[src/rtl/hazard_control_unit.sv]
// Stall/flush sequencer for the 5-stage pipeline: start-up fill, load-use bubble, redirect flush, memory-wait freeze.
// Latency: control outputs are combinational from state and inputs; state and perf counters update on the next Clk edge.
// Backpressure: Dmem_Busy freezes PC, IF/ID, ID/EX and EX/MEM, and the REDIRECT countdown, until memory is ready.
module hazard_control_unit #(
  parameter int STARTUP_CYCLES = 2,
  parameter int FLUSH_CYCLES   = 2,
  parameter int CNT_W          = 16
) (
  input  logic             Clk,
  input  logic             Reset_n,
  input  logic [4:0]       rs1_ID,
  input  logic [4:0]       rs2_ID,
  input  logic             Rs1_Valid_ID,
  input  logic             Rs2_Valid_ID,
  input  logic [4:0]       rd_EX,
  input  logic             Write_Enable_EX,
  input  logic             I_Type_Load_EX,
  input  logic             Redirect_EX,
  input  logic             Dmem_Busy,
  output logic             PC_Stall,
  output logic             PC_Redirect_Sel,
  output logic             IF_ID_Stall,
  output logic             IF_ID_Flush,
  output logic             ID_EX_Stall,
  output logic             ID_EX_Flush,
  output logic             EX_MEM_Stall,
  output logic [1:0]       Ctrl_State,
  output logic [CNT_W-1:0] Stall_Cycle_Count,
  output logic [CNT_W-1:0] Flush_Event_Count
);

  localparam logic [1:0] ST_STARTUP  = 2'd0;
  localparam logic [1:0] ST_RUN      = 2'd1;
  localparam logic [1:0] ST_REDIRECT = 2'd2;
  localparam logic [1:0] ST_MEM_WAIT = 2'd3;

  localparam logic [3:0]       START_LOAD   = 4'(STARTUP_CYCLES);
  localparam logic [3:0]       FLUSH_RELOAD = 4'(FLUSH_CYCLES - 1);
  localparam logic [CNT_W-1:0] CNT_MAX      = '1;

  logic [1:0] state;
  logic [1:0] ret_state;
  logic [1:0] eff_state;
  logic [3:0] cnt;
  logic       load_use;
  logic       flush_evt;

  // Load in EX whose destination is read by the instruction in ID; x0 never hazards.
  always_comb begin
    load_use = I_Type_Load_EX & Write_Enable_EX & (rd_EX != 5'd0) &
               ((Rs1_Valid_ID & (rs1_ID == rd_EX)) | (Rs2_Valid_ID & (rs2_ID == rd_EX)));
  end

  // Leaving MEM_WAIT behaves exactly like the return-state in the same cycle.
  always_comb begin
    eff_state = ((state == ST_MEM_WAIT) && !Dmem_Busy) ? ret_state : state;
  end

  // Pipeline controls, Dmem_Busy > Redirect_EX > REDIRECT flushing > load-use.
  always_comb begin
    PC_Stall        = 1'b0;
    PC_Redirect_Sel = 1'b0;
    IF_ID_Stall     = 1'b0;
    IF_ID_Flush     = 1'b0;
    ID_EX_Stall     = 1'b0;
    ID_EX_Flush     = 1'b0;
    EX_MEM_Stall    = 1'b0;
    flush_evt       = 1'b0;
    case (eff_state)
      ST_STARTUP: begin
        PC_Stall    = 1'b1;
        IF_ID_Flush = 1'b1;
        ID_EX_Flush = 1'b1;
      end
      ST_RUN, ST_REDIRECT: begin
        if (Dmem_Busy) begin
          PC_Stall     = 1'b1;
          IF_ID_Stall  = 1'b1;
          ID_EX_Stall  = 1'b1;
          EX_MEM_Stall = 1'b1;
        end else if (Redirect_EX) begin
          PC_Redirect_Sel = 1'b1;
          IF_ID_Flush     = 1'b1;
          ID_EX_Flush     = 1'b1;
          flush_evt       = 1'b1;
        end else if (eff_state == ST_REDIRECT) begin
          // ID holds a wrong-path instruction, so load-use is not considered.
          IF_ID_Flush = 1'b1;
          ID_EX_Flush = 1'b1;
        end else if (load_use) begin
          PC_Stall    = 1'b1;
          IF_ID_Stall = 1'b1;
          ID_EX_Flush = 1'b1;
          flush_evt   = 1'b1;
        end
      end
      default: begin
        PC_Stall     = 1'b1;
        IF_ID_Stall  = 1'b1;
        ID_EX_Stall  = 1'b1;
        EX_MEM_Stall = 1'b1;
      end
    endcase
  end

  // Sequencer state, countdown and return-state bookkeeping.
  always_ff @(posedge Clk or negedge Reset_n) begin
    if (!Reset_n) begin
      state     <= ST_STARTUP;
      cnt       <= START_LOAD;
      ret_state <= ST_RUN;
    end else begin
      case (eff_state)
        ST_STARTUP: begin
          if (cnt <= 4'd1) state <= ST_RUN;
          else             cnt   <= cnt - 4'd1;
        end
        ST_RUN, ST_REDIRECT: begin
          if (Dmem_Busy) begin
            state     <= ST_MEM_WAIT;
            ret_state <= eff_state;
          end else if (Redirect_EX) begin
            cnt   <= FLUSH_RELOAD;
            state <= (FLUSH_CYCLES == 1) ? ST_RUN : ST_REDIRECT;
          end else if (eff_state == ST_REDIRECT) begin
            if (cnt <= 4'd1) begin
              state <= ST_RUN;
            end else begin
              state <= ST_REDIRECT;
              cnt   <= cnt - 4'd1;
            end
          end else begin
            state <= ST_RUN;
          end
        end
        default: state <= ST_MEM_WAIT;
      endcase
    end
  end

  // Saturating performance counters.
  always_ff @(posedge Clk or negedge Reset_n) begin
    if (!Reset_n) begin
      Stall_Cycle_Count <= '0;
      Flush_Event_Count <= '0;
    end else begin
      if (PC_Stall && (Stall_Cycle_Count != CNT_MAX))
        Stall_Cycle_Count <= Stall_Cycle_Count + 1'b1;
      if (flush_evt && (Flush_Event_Count != CNT_MAX))
        Flush_Event_Count <= Flush_Event_Count + 1'b1;
    end
  end

  assign Ctrl_State = state;

endmodule
[config.mk]
export PLATFORM = asap7
export DESIGN_NAME = hazard_control_unit
export DESIGN_NICKNAME = d
export VERILOG_FILES = /design/src/rtl/hazard_control_unit.sv
export SDC_FILE = /design/constraint.sdc
export NUM_CORES = 1
export LEC_CHECK = 0
export ABC_AREA = 1
export BUFFER_PORTS_ARGS = -buffer_cell BUFx2_ASAP7_75t_R
export CORE_AREA = 1 1 14.1 14.3
export CORNER = WC
export CTS_BUF_LIST = BUFx16f_ASAP7_75t_R
export CTS_CLUSTER_DIAMETER = 10
export CTS_CLUSTER_SIZE = 8
export DETAILED_ROUTE_END_ITERATION = 8
export DIE_AREA = 0 0 15.1 15.3
export SLEW_MARGIN = 20
export SYNTH_ARGS = -nofsm -noshare
export SYNTH_HDL_FRONTEND = slang
export SYNTH_SLANG_ARGS = --single-unit
[constraint.sdc]
# times in ps, capacitances in fF
create_clock -name Clk -period 860 [get_ports Clk]
set_input_delay 129 -clock Clk [delete_from_list [all_inputs] [get_ports Clk]]
set_output_delay 129 -clock Clk [all_outputs]
set_load 2 [all_outputs]
==> flow_metrics.tcl, run 1 <==
set metrics [dict create \
    dp_slack_ps 163 \
    die_w_um 15.1 \
    cp_max_fo 6 \
    final.setup.tns_ps 0 \
    rr_worst_depth 10 \
    gr-total-overflow 0 \
    clock_latency_ps 57 \
    fin_hold_ws_ps 83.0 \
    layout_commonest_cell "BUFx2" \
    wl_um 790 \
    synthToLayoutAreaGrowth_pct 25.6 \
    layout.nets 448 \
    ys_warn_count 1 \
    final_core_util 0.309 \
    clkSinkCount 40 \
    track_usage 0.0458 \
    hold_start "Stall_Cycle_Count[7]$_DFFE_PN0P_" \
    die_h_um 15.3 \
    worstMarginPinSlew_ps 211 \
    core_um2 169 \
    cts_resized 0 \
    hpwl_um 638 \
    vdd_drop_max_mv 1.04 \
    worst_hold_path_type "register to register" \
    htreeDepth 2 \
    seq_power_share 0.275 \
    cts_setup_buffers 0 \
    cts_tree "done" \
    p_leak_uw 0.544 \
    vias 2911 \
    worstHoldPathCells 1 \
    ys_seq_area_frac 0.364 \
    r2r-start "ret_state[0]$_DFFE_PN1P_" \
    io_buffers 63 \
    timing_worst_setup_path_type "register to output port" \
    grt_pass1_vias 2929 \
    min_period_ps 648 \
    p_sw_frac 0.423 \
    maxCapViolCount 0 \
    cts_root_buffer "BUFx16f" \
    r2r_slack_ps 226 \
    startpoint_type "register" \
    initial_core_util 0.246 \
    slew_headroom 0.341 \
    drcViolationCount 0 \
    internal-power_uw 125 \
    synth-seq-cells 40 \
    synth_area_um2 41.7 \
    drt_pre_antenna_iters 3 \
    fin_skew_ps 3.55 \
    fin_ws_ps 212 \
    diodes 0 \
    clkTransAtPathRegs_ps 16 \
    std_cell_rows 48 \
    worstPathRequired_ps 731 \
    vias_per_cell 5.58 \
    grt_setup_unrepaired "false" \
    netlist_instances 318 \
    min_to "Stall_Cycle_Count[7]$_DFFE_PN0P_" \
    ys_types 25 \
    post_dp_cell_area_um2 50.5 \
    p_per_area_nw_per_um2 4150 \
    syn_area_per_cell_um2 0.131 \
    gp_congestion 0.542 \
    cts_buffer_depth 2 \
    drive_gt1_frac 0.291 \
    numCtsBuffers 5 \
    fmax_mhz 1540 \
    drt-initial-drc-count 70 \
    p_sw_uw 91.9 \
    grt_max_degree 22 \
    p_clk_frac 0.236 \
    end_kind "output port" \
    die-area_um2 231 \
    wl_per_cell_um 1.51 \
    fin_area_um2 52.3 \
    hold_viol 0 \
    grt_pass1_wl_mm 1.35 \
    finalCritPeriodShare 0.754 \
    io_pins 64 \
    final_cell_mix "BUFx2, INVx1, DFFASRHQNx1, TIEHIx1, NOR2x1" \
    nFillCells 817 \
    status "completed" \
    setup_viol 0 \
    ant_nets 0 \
    final_max_slew_viol_count 0 \
    worstPathArrival_ps 519 \
    hold_buffers 0 \
    rr_endpoint "Stall_Cycle_Count[0]$_DFFE_PN0P_" \
    combPwrFrac 0.489 \
]
==> cell families after synthesis <==
group | after synthesis | synth area share
buf+inv | 71 | 0.0830
compound gates | 64 | 0.173
simple gates | 114 | 0.272
fa+ha+maj | 1 | 0.00315
xor+xnor | 27 | 0.104
flops | 40 | 0.364
other cells | 1 | 0.00105
==> area by class of cell <==
class,count,area (um2),area share
Multi-Input combinational cell,206,23.0,0.440
Tap cell,96,2.80,0.0535
Clock inverter,3,0.219,0.00418
Inverter,66,2.96,0.0566
Clock buffer,5,1.60,0.0307
Tie cell,40,1.75,0.0334
Sequential cell,40,15.2,0.290
Timing Repair Buffer,66,4.83,0.0923
==> metal layers <==
layer | wire [um] | global-route usage
M7 | 0 | 0
M6 | 0 | 0
M5 | 31 | 0.0206
M4 | 66 | 0.0192
M3 | 377 | 0.0891
M2 | 315 | 0.0957
==> critical path, cell delays in order (launching register included) <==
cell and delay (ps):
DFFASRHQNx1 97, INVx1 25, NOR2x1 19, AOI21x1 50, XNOR2x2 80, INVx2 26, NAND2x1 23, AOI21x1 64
INVx1 34, BUFx2 41
==> how the worst max path moves through the flow <==
stage | slack [ps] | cells past startpoint | end | start
floorplan | 327 | 7 | PC_Stall | Dmem_Busy
global placement | 177 | 10 | Stall_Cycle_Count[0]$_DFFE_PN0P_ | Dmem_Busy
detailed placement | 163 | 10 | Stall_Cycle_Count[0]$_DFFE_PN0P_ | Dmem_Busy
CTS | 202 | 9 | PC_Stall | ret_state[0]$_DFFE_PN1P_
global route | 184 | 9 | PC_Stall | ret_state[0]$_DFFE_PN1P_
finish | 212 | 9 | PC_Stall | ret_state[0]$_DFFE_PN1P_
==> power groups by stage <==
stage | Sequential [uW] | Clock (uW) | Combinational (uW)
after floorplan | 58.9 | 0 | 86.3
after global placement | 60.2 | 0 | 107
after detailed placement | 60.4 | 0 | 108
after CTS | 59.9 | 52.2 | 108
after global routing | 60.9 | 54.1 | 114
final | 59.8 | 51.2 | 106
==> cell usage after synthesis <==
cell | instances | area, um2
AO21x1 | 11 | 0.962
XOR2x2 | 21 | 3.37
NAND3x1 | 7 | 1.12
OAI21x1 | 31 | 3.62
OR3x1 | 4 | 0.350
AOI21x1 | 19 | 2.22
XNOR2x2 | 6 | 0.962
INVx2 | 5 | 0.292
MAJx2 | 1 | 0.131
BUFx3 | 1 | 0.0875
NOR2x1 | 37 | 3.24
AND2x2 | 10 | 0.875
OAI22x1 | 2 | 0.292
BUFx6f | 1 | 0.146
NOR2x2 | 5 | 0.729
DFFASRHQNx1 | 40 | 15.2
NOR3x1 | 5 | 0.802
OA21x2 | 1 | 0.102
NOR3x2 | 1 | 0.292
BUFx2 | 2 | 0.146
NAND2x1 | 31 | 2.71
AND3x1 | 14 | 1.22
INVx1 | 61 | 2.67
BUFx4f | 1 | 0.117
TIEHIx1 | 1 | 0.0437
==> state kept, by name, indices dropped and copies added, names as in the netlist <==
name,count
ret_state,2
Stall_Cycle_Count,16
cnt,4
Ctrl_State,2
Flush_Event_Count,16
==> through the flow <==
step / power [uW] / cells
after detailed placement: 168 / 514
after CTS: 220 / 522
after floorplan: 145 / 357
after global routing: 229 / 522
final: 217 / 522
after global placement: 167 / 514
Power figures use the tool's default switching activity.
==> inputs of run 2 (changes only) <==
--- a/config.mk
+++ b/config.mk
@@ -5,15 +5,15 @@
 export SDC_FILE = /design/constraint.sdc
 export NUM_CORES = 1
 export LEC_CHECK = 0
-export ABC_AREA = 1
+export ABC_AREA = 0
 export BUFFER_PORTS_ARGS = -buffer_cell BUFx2_ASAP7_75t_R
-export CORE_AREA = 1 1 14.1 14.3
+export CORE_AREA = 1 1 13.4 13.6
 export CORNER = WC
 export CTS_BUF_LIST = BUFx16f_ASAP7_75t_R
 export CTS_CLUSTER_DIAMETER = 10
 export CTS_CLUSTER_SIZE = 8
 export DETAILED_ROUTE_END_ITERATION = 8
-export DIE_AREA = 0 0 15.1 15.3
+export DIE_AREA = 0 0 14.4 14.6
 export SLEW_MARGIN = 20
 export SYNTH_ARGS = -nofsm -noshare
 export SYNTH_HDL_FRONTEND = slang
==> constraint.sdc (replaced) <==
# times in ps, capacitances in fF
create_clock -name Clk -period 565 [get_ports Clk]
set_input_delay 84.75 -clock Clk [delete_from_list [all_inputs] [get_ports Clk]]
set_output_delay 84.75 -clock Clk [all_outputs]
set_load 2 [all_outputs]
==> run 2 against run 1 <==
Against the previous run: setup slack worse by 190 ps; core utilization up 0.64 points; sequential share of layout area up 2.3 points; largest cell class unchanged.
==> flow_metrics.tcl, run 2 <==
set metrics [dict create \
    status "completed" \
    wl_m3_um 341 \
    synth-seq-cells 40 \
    fin_skew_ps 3.58 \
    hold_viol 0 \
    cts_buffer_depth 2 \
    clkSinkCount 40 \
    synthArstFlopShare 1.00 \
    ys_seq_area_frac 0.406 \
    cp_max_fo 7 \
    gr-total-overflow 0 \
    p_sw_uw 144 \
    clkTransAtPathRegs_ps 17 \
    std_cell_rows 46 \
    vias_per_cell 5.65 \
    slew_headroom 0.403 \
    yosys-top-cells-count "INVx1, DFFASRHQNx1, XNOR2x2" \
    multi_input_area_um2 19.1 \
    worst_hold_path_type "input pin to asynchronous set/reset pin" \
    vias 2656 \
    die_w_um 14.4 \
    netlist_top_cells_area "DFFASRHQNx1, XNOR2x2, INVx1" \
    end_kind "output port" \
    hold_buffers 0 \
    layout_commonest_cell "BUFx2" \
    r2r_slack_ps 23 \
    core_um2 154 \
    rr_worst_depth 7 \
    p_per_area_nw_per_um2 7820 \
    io_buffers 63 \
    cts_resized 0 \
    final_max_slew_viol_count 0 \
    nFillCells 742 \
    drive_gt1_frac 0.370 \
    synth_flop_cell "DFFASRHQNx1" \
    synthToLayoutAreaGrowth_pct 29.5 \
    track_usage 0.0446 \
    p_leak_uw 0.502 \
    htreeDepth 2 \
    grt_setup_unrepaired "false" \
    largestRegisters "Flush_Event_Count: 16 flops, Stall_Cycle_Count: 16 flops, cnt: 4 flops" \
    layout.nets 400 \
    netlist_instances 263 \
    ys_types 38 \
    finalCritPeriodShare 0.966 \
    r2r-start "Stall_Cycle_Count[2]$_DFFE_PN0P_" \
    diodes 0 \
    timing_worst_setup_path_type "register to output port" \
    rr_endpoint "Stall_Cycle_Count[9]$_DFFE_PN0P_" \
    worstMarginPinSlew_ps 191 \
    wl_per_cell_um 1.55 \
    internal-power_uw 234 \
    numCtsBuffers 5 \
    io_pins 64 \
    grt_pass1_wl_mm 1.22 \
    cts_setup_buffers 0 \
    topRoutingLayerUsed "M5" \
    fin_area_um2 48.4 \
    vdd_drop_max_mv 2.20 \
    die_h_um 14.6 \
    ys_warn_count 1 \
    worstPathArrival_ps 461 \
    m2Wirelength_um 294 \
    post_dp_cell_area_um2 46.5 \
    p_sw_frac 0.380 \
    synth_area_um2 37.4 \
    min_period_ps 546 \
    final_cell_mix "BUFx2, INVx1, DFFASRHQNx1, TIEHIx1, XNOR2x2" \
    syn_area_per_cell_um2 0.142 \
    worstPathRequired_ps 480 \
    setup_viol 0 \
    synth_area_leader_cell "DFFASRHQNx1" \
    final.setup.tns_ps 0 \
    ant_nets 0 \
    drt-initial-drc-count 53 \
    fmax_mhz 1830 \
    cts_tree "done" \
    m4WireLength_um 73 \
    combPwrFrac 0.494 \
    hpwl_um 593 \
    synth.top_cell.area_share 0.406 \
    drt_pre_antenna_iters 3 \
    ff_latch_area_um2 15.2 \
    grt_max_degree 28 \
    maxCapViolCount 0 \
    initial_core_util 0.243 \
    p_clk_frac 0.208 \
    cts_root_buffer "BUFx16f" \
    clock_latency_ps 57 \
    gp_congestion 0.575 \
    die-area_um2 210 \
    seq_power_share 0.298 \
    grt_pass1_vias 2634 \
    startpoint_type "register" \
    yosys.cell_count.top_type "INVx1" \
    wl_um 728 \
    drcViolationCount 0 \
]
## run 2: cell count changes after synthesis, moves of 9 or more
| cell | delta |
|---|---|
| NAND2x1 | -23 |
| NOR2x1 | -23 |
| INVx1 | -12 |
| AOI21x1 | -10 |
| XNOR2x2 | +18 |
| OAI21x1 | -27 |
| XOR2x2 | -21 |
| OR4x1 | +11 |
| XNOR2x1 | +9 |
## run 2: worst max path at each step
| stage | start | endpoint | slack [ps] | cells after the start |
|---|---|---|---|---|
| detailed placement | Stall_Cycle_Count[2]$_DFFE_PN0P_ | Stall_Cycle_Count[9]$_DFFE_PN0P_ | 25 | 7 |
| floorplan | Flush_Event_Count[2]$_DFFE_PN0P_ | Flush_Event_Count[4]$_DFFE_PN0P_ | 28 | 8 |
| global placement | Stall_Cycle_Count[2]$_DFFE_PN0P_ | Stall_Cycle_Count[9]$_DFFE_PN0P_ | 31 | 7 |
| global route | ret_state[1]$_DFFE_PN0P_ | PC_Stall | 0.3 | 7 |
| finish | ret_state[1]$_DFFE_PN0P_ | PC_Stall | 19 | 7 |
| CTS | ret_state[1]$_DFFE_PN0P_ | PC_Stall | 19 | 7 |
## run 2: layout make-up
cell class | instances | area share
multi-input combinational | 163 | 0.395
sequential | 40 | 0.313
timing repair buffer | 77 | 0.116
tap | 92 | 0.0554
inverter | 50 | 0.0455
tie | 40 | 0.0361
clock buffer | 5 | 0.0331
clock inverter | 3 | 0.00572
## run 2: logic make-up after synthesis
| kind of cell | count (synthesis) | share of synthesized area |
|---|---|---|
| simple gates | 79 | 0.207 |
| other cells | 1 | 0.00117 |
| flops | 40 | 0.406 |
| xor+xnor | 33 | 0.145 |
| buf+inv | 59 | 0.0815 |
| compound gates | 51 | 0.159 |
## run 2: metrics by stage
step	power [uW]	hold slack, ps	cells	util	worst slack, ps
floorplan	260	41.9	302	-	27.5
detailed placement	303	82.6	462	0.303	25.0
global route	396	74.2	470	0.315	0.280
global placement	302	82.3	462	0.303	30.8
finish	379	64.3	470	0.315	19.1
CTS	383	67.4	470	0.315	18.8
## run 2: worst max-delay path, stage by stage, from the launching register on
cell	delay, ps
DFFASRHQNx1	130
INVx1	35
OR3x1	42
AOI211x1	32
OA211x2	76
NOR2x1	33
INVx1	19
BUFx2	35
## run 2: power by group through the flow
stage / clock [uW] / sequential [uW] / combinational, uW
after floorplan: 0 / 113 / 147
after global placement: 0 / 114 / 188
after detailed placement: 0 / 114 / 189
after CTS: 80.1 / 113 / 189
after global routing: 82.3 / 115 / 199
final: 78.9 / 113 / 187
## run 2: routing by layer
| layer | up-vias | track usage |
|---|---|---|
| M7 | - | 0 |
| M6 | 0 | 0 |
| M5 | 0 | 0.0113 |
| M4 | 25 | 0.0213 |
| M3 | 131 | 0.0854 |
| M2 | 1455 | 0.0995 |
| M1 | 1045 | - |
==> inputs of run 3 (changes only) <==
==> constraint.sdc (replaced) <==
# times in ps, capacitances in fF
create_clock -name Clk -period 600 [get_ports Clk]
set_input_delay 90 -clock Clk [delete_from_list [all_inputs] [get_ports Clk]]
set_output_delay 90 -clock Clk [all_outputs]
set_load 2 [all_outputs]
==> run 3 against run 2 <==
Against the previous run: global-route usage about the same; register-to-register slack better by 9 ps; wire length up 3.0%; sequential share of layout area up 0.18 points; flip-flop and latch count unchanged; core utilization down 0.18 points; clock skew up 1.0 ps; non-clock buffer count down 3; sequential power down 4%.
==> flow_metrics.tcl, run 3 (synthesized netlist as in run 2, its figures left out) <==
set metrics [dict create \
    std_cell_rows 46 \
    maxCapViolCount 0 \
    cts_setup_buffers 0 \
    startpoint_type "register" \
    dp_slack_ps 36.2 \
    fin_skew_ps 4.58 \
    fin_hold_ws_ps 68.4 \
    cts_buffer_depth 2 \
    nFillCells 733 \
    grt_pass1_vias 2598 \
    vdd_drop_max_mv 1.73 \
    wl_per_cell_um 1.61 \
    hold_buffers 0 \
    track_usage 0.0447 \
    rr_worst_depth 7 \
    timing_worst_setup_path_type "register to register" \
    vias 2718 \
    cts_root_buffer "BUFx16f" \
    p_leak_uw 0.495 \
    diodes 0 \
    grtUsagem3 0.0840 \
    grt_use_m2 0.0984 \
    fin_ws_ps 32.0 \
    clkTransAtPathRegs_ps 18 \
    setup_viol 0 \
    grt_setup_unrepaired "false" \
    status "completed" \
    finalCritPeriodShare 0.947 \
    gp_congestion 0.569 \
    die_w_um 14.4 \
    final_max_slew_viol_count 0 \
    worst_hold_path_type "input pin to asynchronous set/reset pin" \
    r2r-start "Stall_Cycle_Count[3]$_DFFE_PN0P_" \
    numCtsBuffers 5 \
    cts_tree "done" \
    drcViolationCount 0 \
    grt_max_degree 28 \
    wl_um 750 \
    clkSinkCount 40 \
    hpwl_um 605 \
    core_um2 154 \
    cts_resized 0 \
    layout_commonest_cell "BUFx2" \
    worstMarginPinSlew_ps 190 \
    r2r_slack_ps 32 \
    grt.busiest_layer "M2" \
    worstPathArrival_ps 596 \
    io_pins 64 \
    ant_nets 0 \
    hold_viol 0 \
    min_period_ps 568 \
    grt_pass1_wl_mm 1.22 \
    synthToLayoutAreaGrowth_pct 28.8 \
    clock_latency_ps 57 \
    gr-total-overflow 0 \
    io_buffers 63 \
    final_cell_mix "BUFx2, INVx1, DFFASRHQNx1, TIEHIx1, XNOR2x2" \
    drive_gt1_frac 0.365 \
    largestRegisters "Flush_Event_Count: 16 flops, Stall_Cycle_Count: 16 flops, cnt: 4 flops" \
    p_per_area_nw_per_um2 7370 \
    end_kind "register" \
    vias_per_cell 5.82 \
    htreeDepth 2 \
    initial_core_util 0.243 \
    cp_max_fo 14 \
    layout.nets 397 \
    worstPathRequired_ps 628 \
    rr_endpoint "Stall_Cycle_Count[9]$_DFFE_PN0P_" \
    die_h_um 14.6 \
    grtUsagem4 0.0236 \
    die-area_um2 210 \
    fmax_mhz 1760 \
    drt_pre_antenna_iters 4 \
    slew_headroom 0.406 \
    final.setup.tns_ps 0 \
    drt-initial-drc-count 28 \
]
==> run 3: cell count changes in the layout (fill, tap and decap cells not counted) <==
cell   before  now
INVx2       1    3
INVx3       1    0
INVx4       1    0
INVx5       0    1
BUFx2      77   74
INVx6       1    0
==> run 3: area by class of cell <==
cell class	count	area, um2	share of cell area
Tie cell	40	1.75	0.0363
Clock inverter	3	0.219	0.00454
Inverter	50	2.20	0.0457
Timing Repair Buffer	74	5.39	0.112
Sequential cell	40	15.2	0.315
Clock buffer	5	1.60	0.0333
Multi-Input combinational cell	163	19.1	0.397
Tap cell	92	2.68	0.0557
==> run 3: layer usage <==
metal / routed length, um / share of wire
M4: 79 / 0.11
M5: 21 / 0.028
M2: 295 / 0.39
M7: 0 / 0
M6: 0 / 0
M3: 354 / 0.47
==> run 3: worst max-delay path: stages, from the launching register on <==
cell         delay (ps)
DFFASRHQNx1         108
OR4x1                72
OR4x1                68
OR5x1                89
OR3x1                50
OA21x2               54
AND3x1               48
XNOR2x2              46
==> run 3: power breakdown <==
part           switching [uW]  internal [uW]  leakage, uW
combinational            89.1           85.4        0.356
clock                    26.0           46.4       0.0385
sequential               20.4           87.3        0.100
total                     135            219        0.495
==> run 3: through the flow <==
stage,util,cell area [um2],instances,power (uW)
2_1_floorplan,-,39.1,302,245
3_3_place_gp,0.302,46.3,459,283
3_5_place_dp,0.302,46.3,459,285
4_1_cts,0.313,48.1,467,358
5_1_grt,0.313,48.1,467,370
6_report,0.313,48.1,467,355
==> run 3: worst max path at each step <==
stage	start	end	slack [ps]	cells after the start
floorplan	Flush_Event_Count[2]$_DFFE_PN0P_	Flush_Event_Count[4]$_DFFE_PN0P_	63	8
global placement	Stall_Cycle_Count[3]$_DFFE_PN0P_	Stall_Cycle_Count[9]$_DFFE_PN0P_	45	7
detailed placement	Stall_Cycle_Count[3]$_DFFE_PN0P_	Stall_Cycle_Count[9]$_DFFE_PN0P_	36	7
CTS	Stall_Cycle_Count[3]$_DFFE_PN0P_	Stall_Cycle_Count[9]$_DFFE_PN0P_	35	7
global route	Stall_Cycle_Count[3]$_DFFE_PN0P_	Stall_Cycle_Count[9]$_DFFE_PN0P_	21	7
finish	Stall_Cycle_Count[3]$_DFFE_PN0P_	Stall_Cycle_Count[9]$_DFFE_PN0P_	32	7
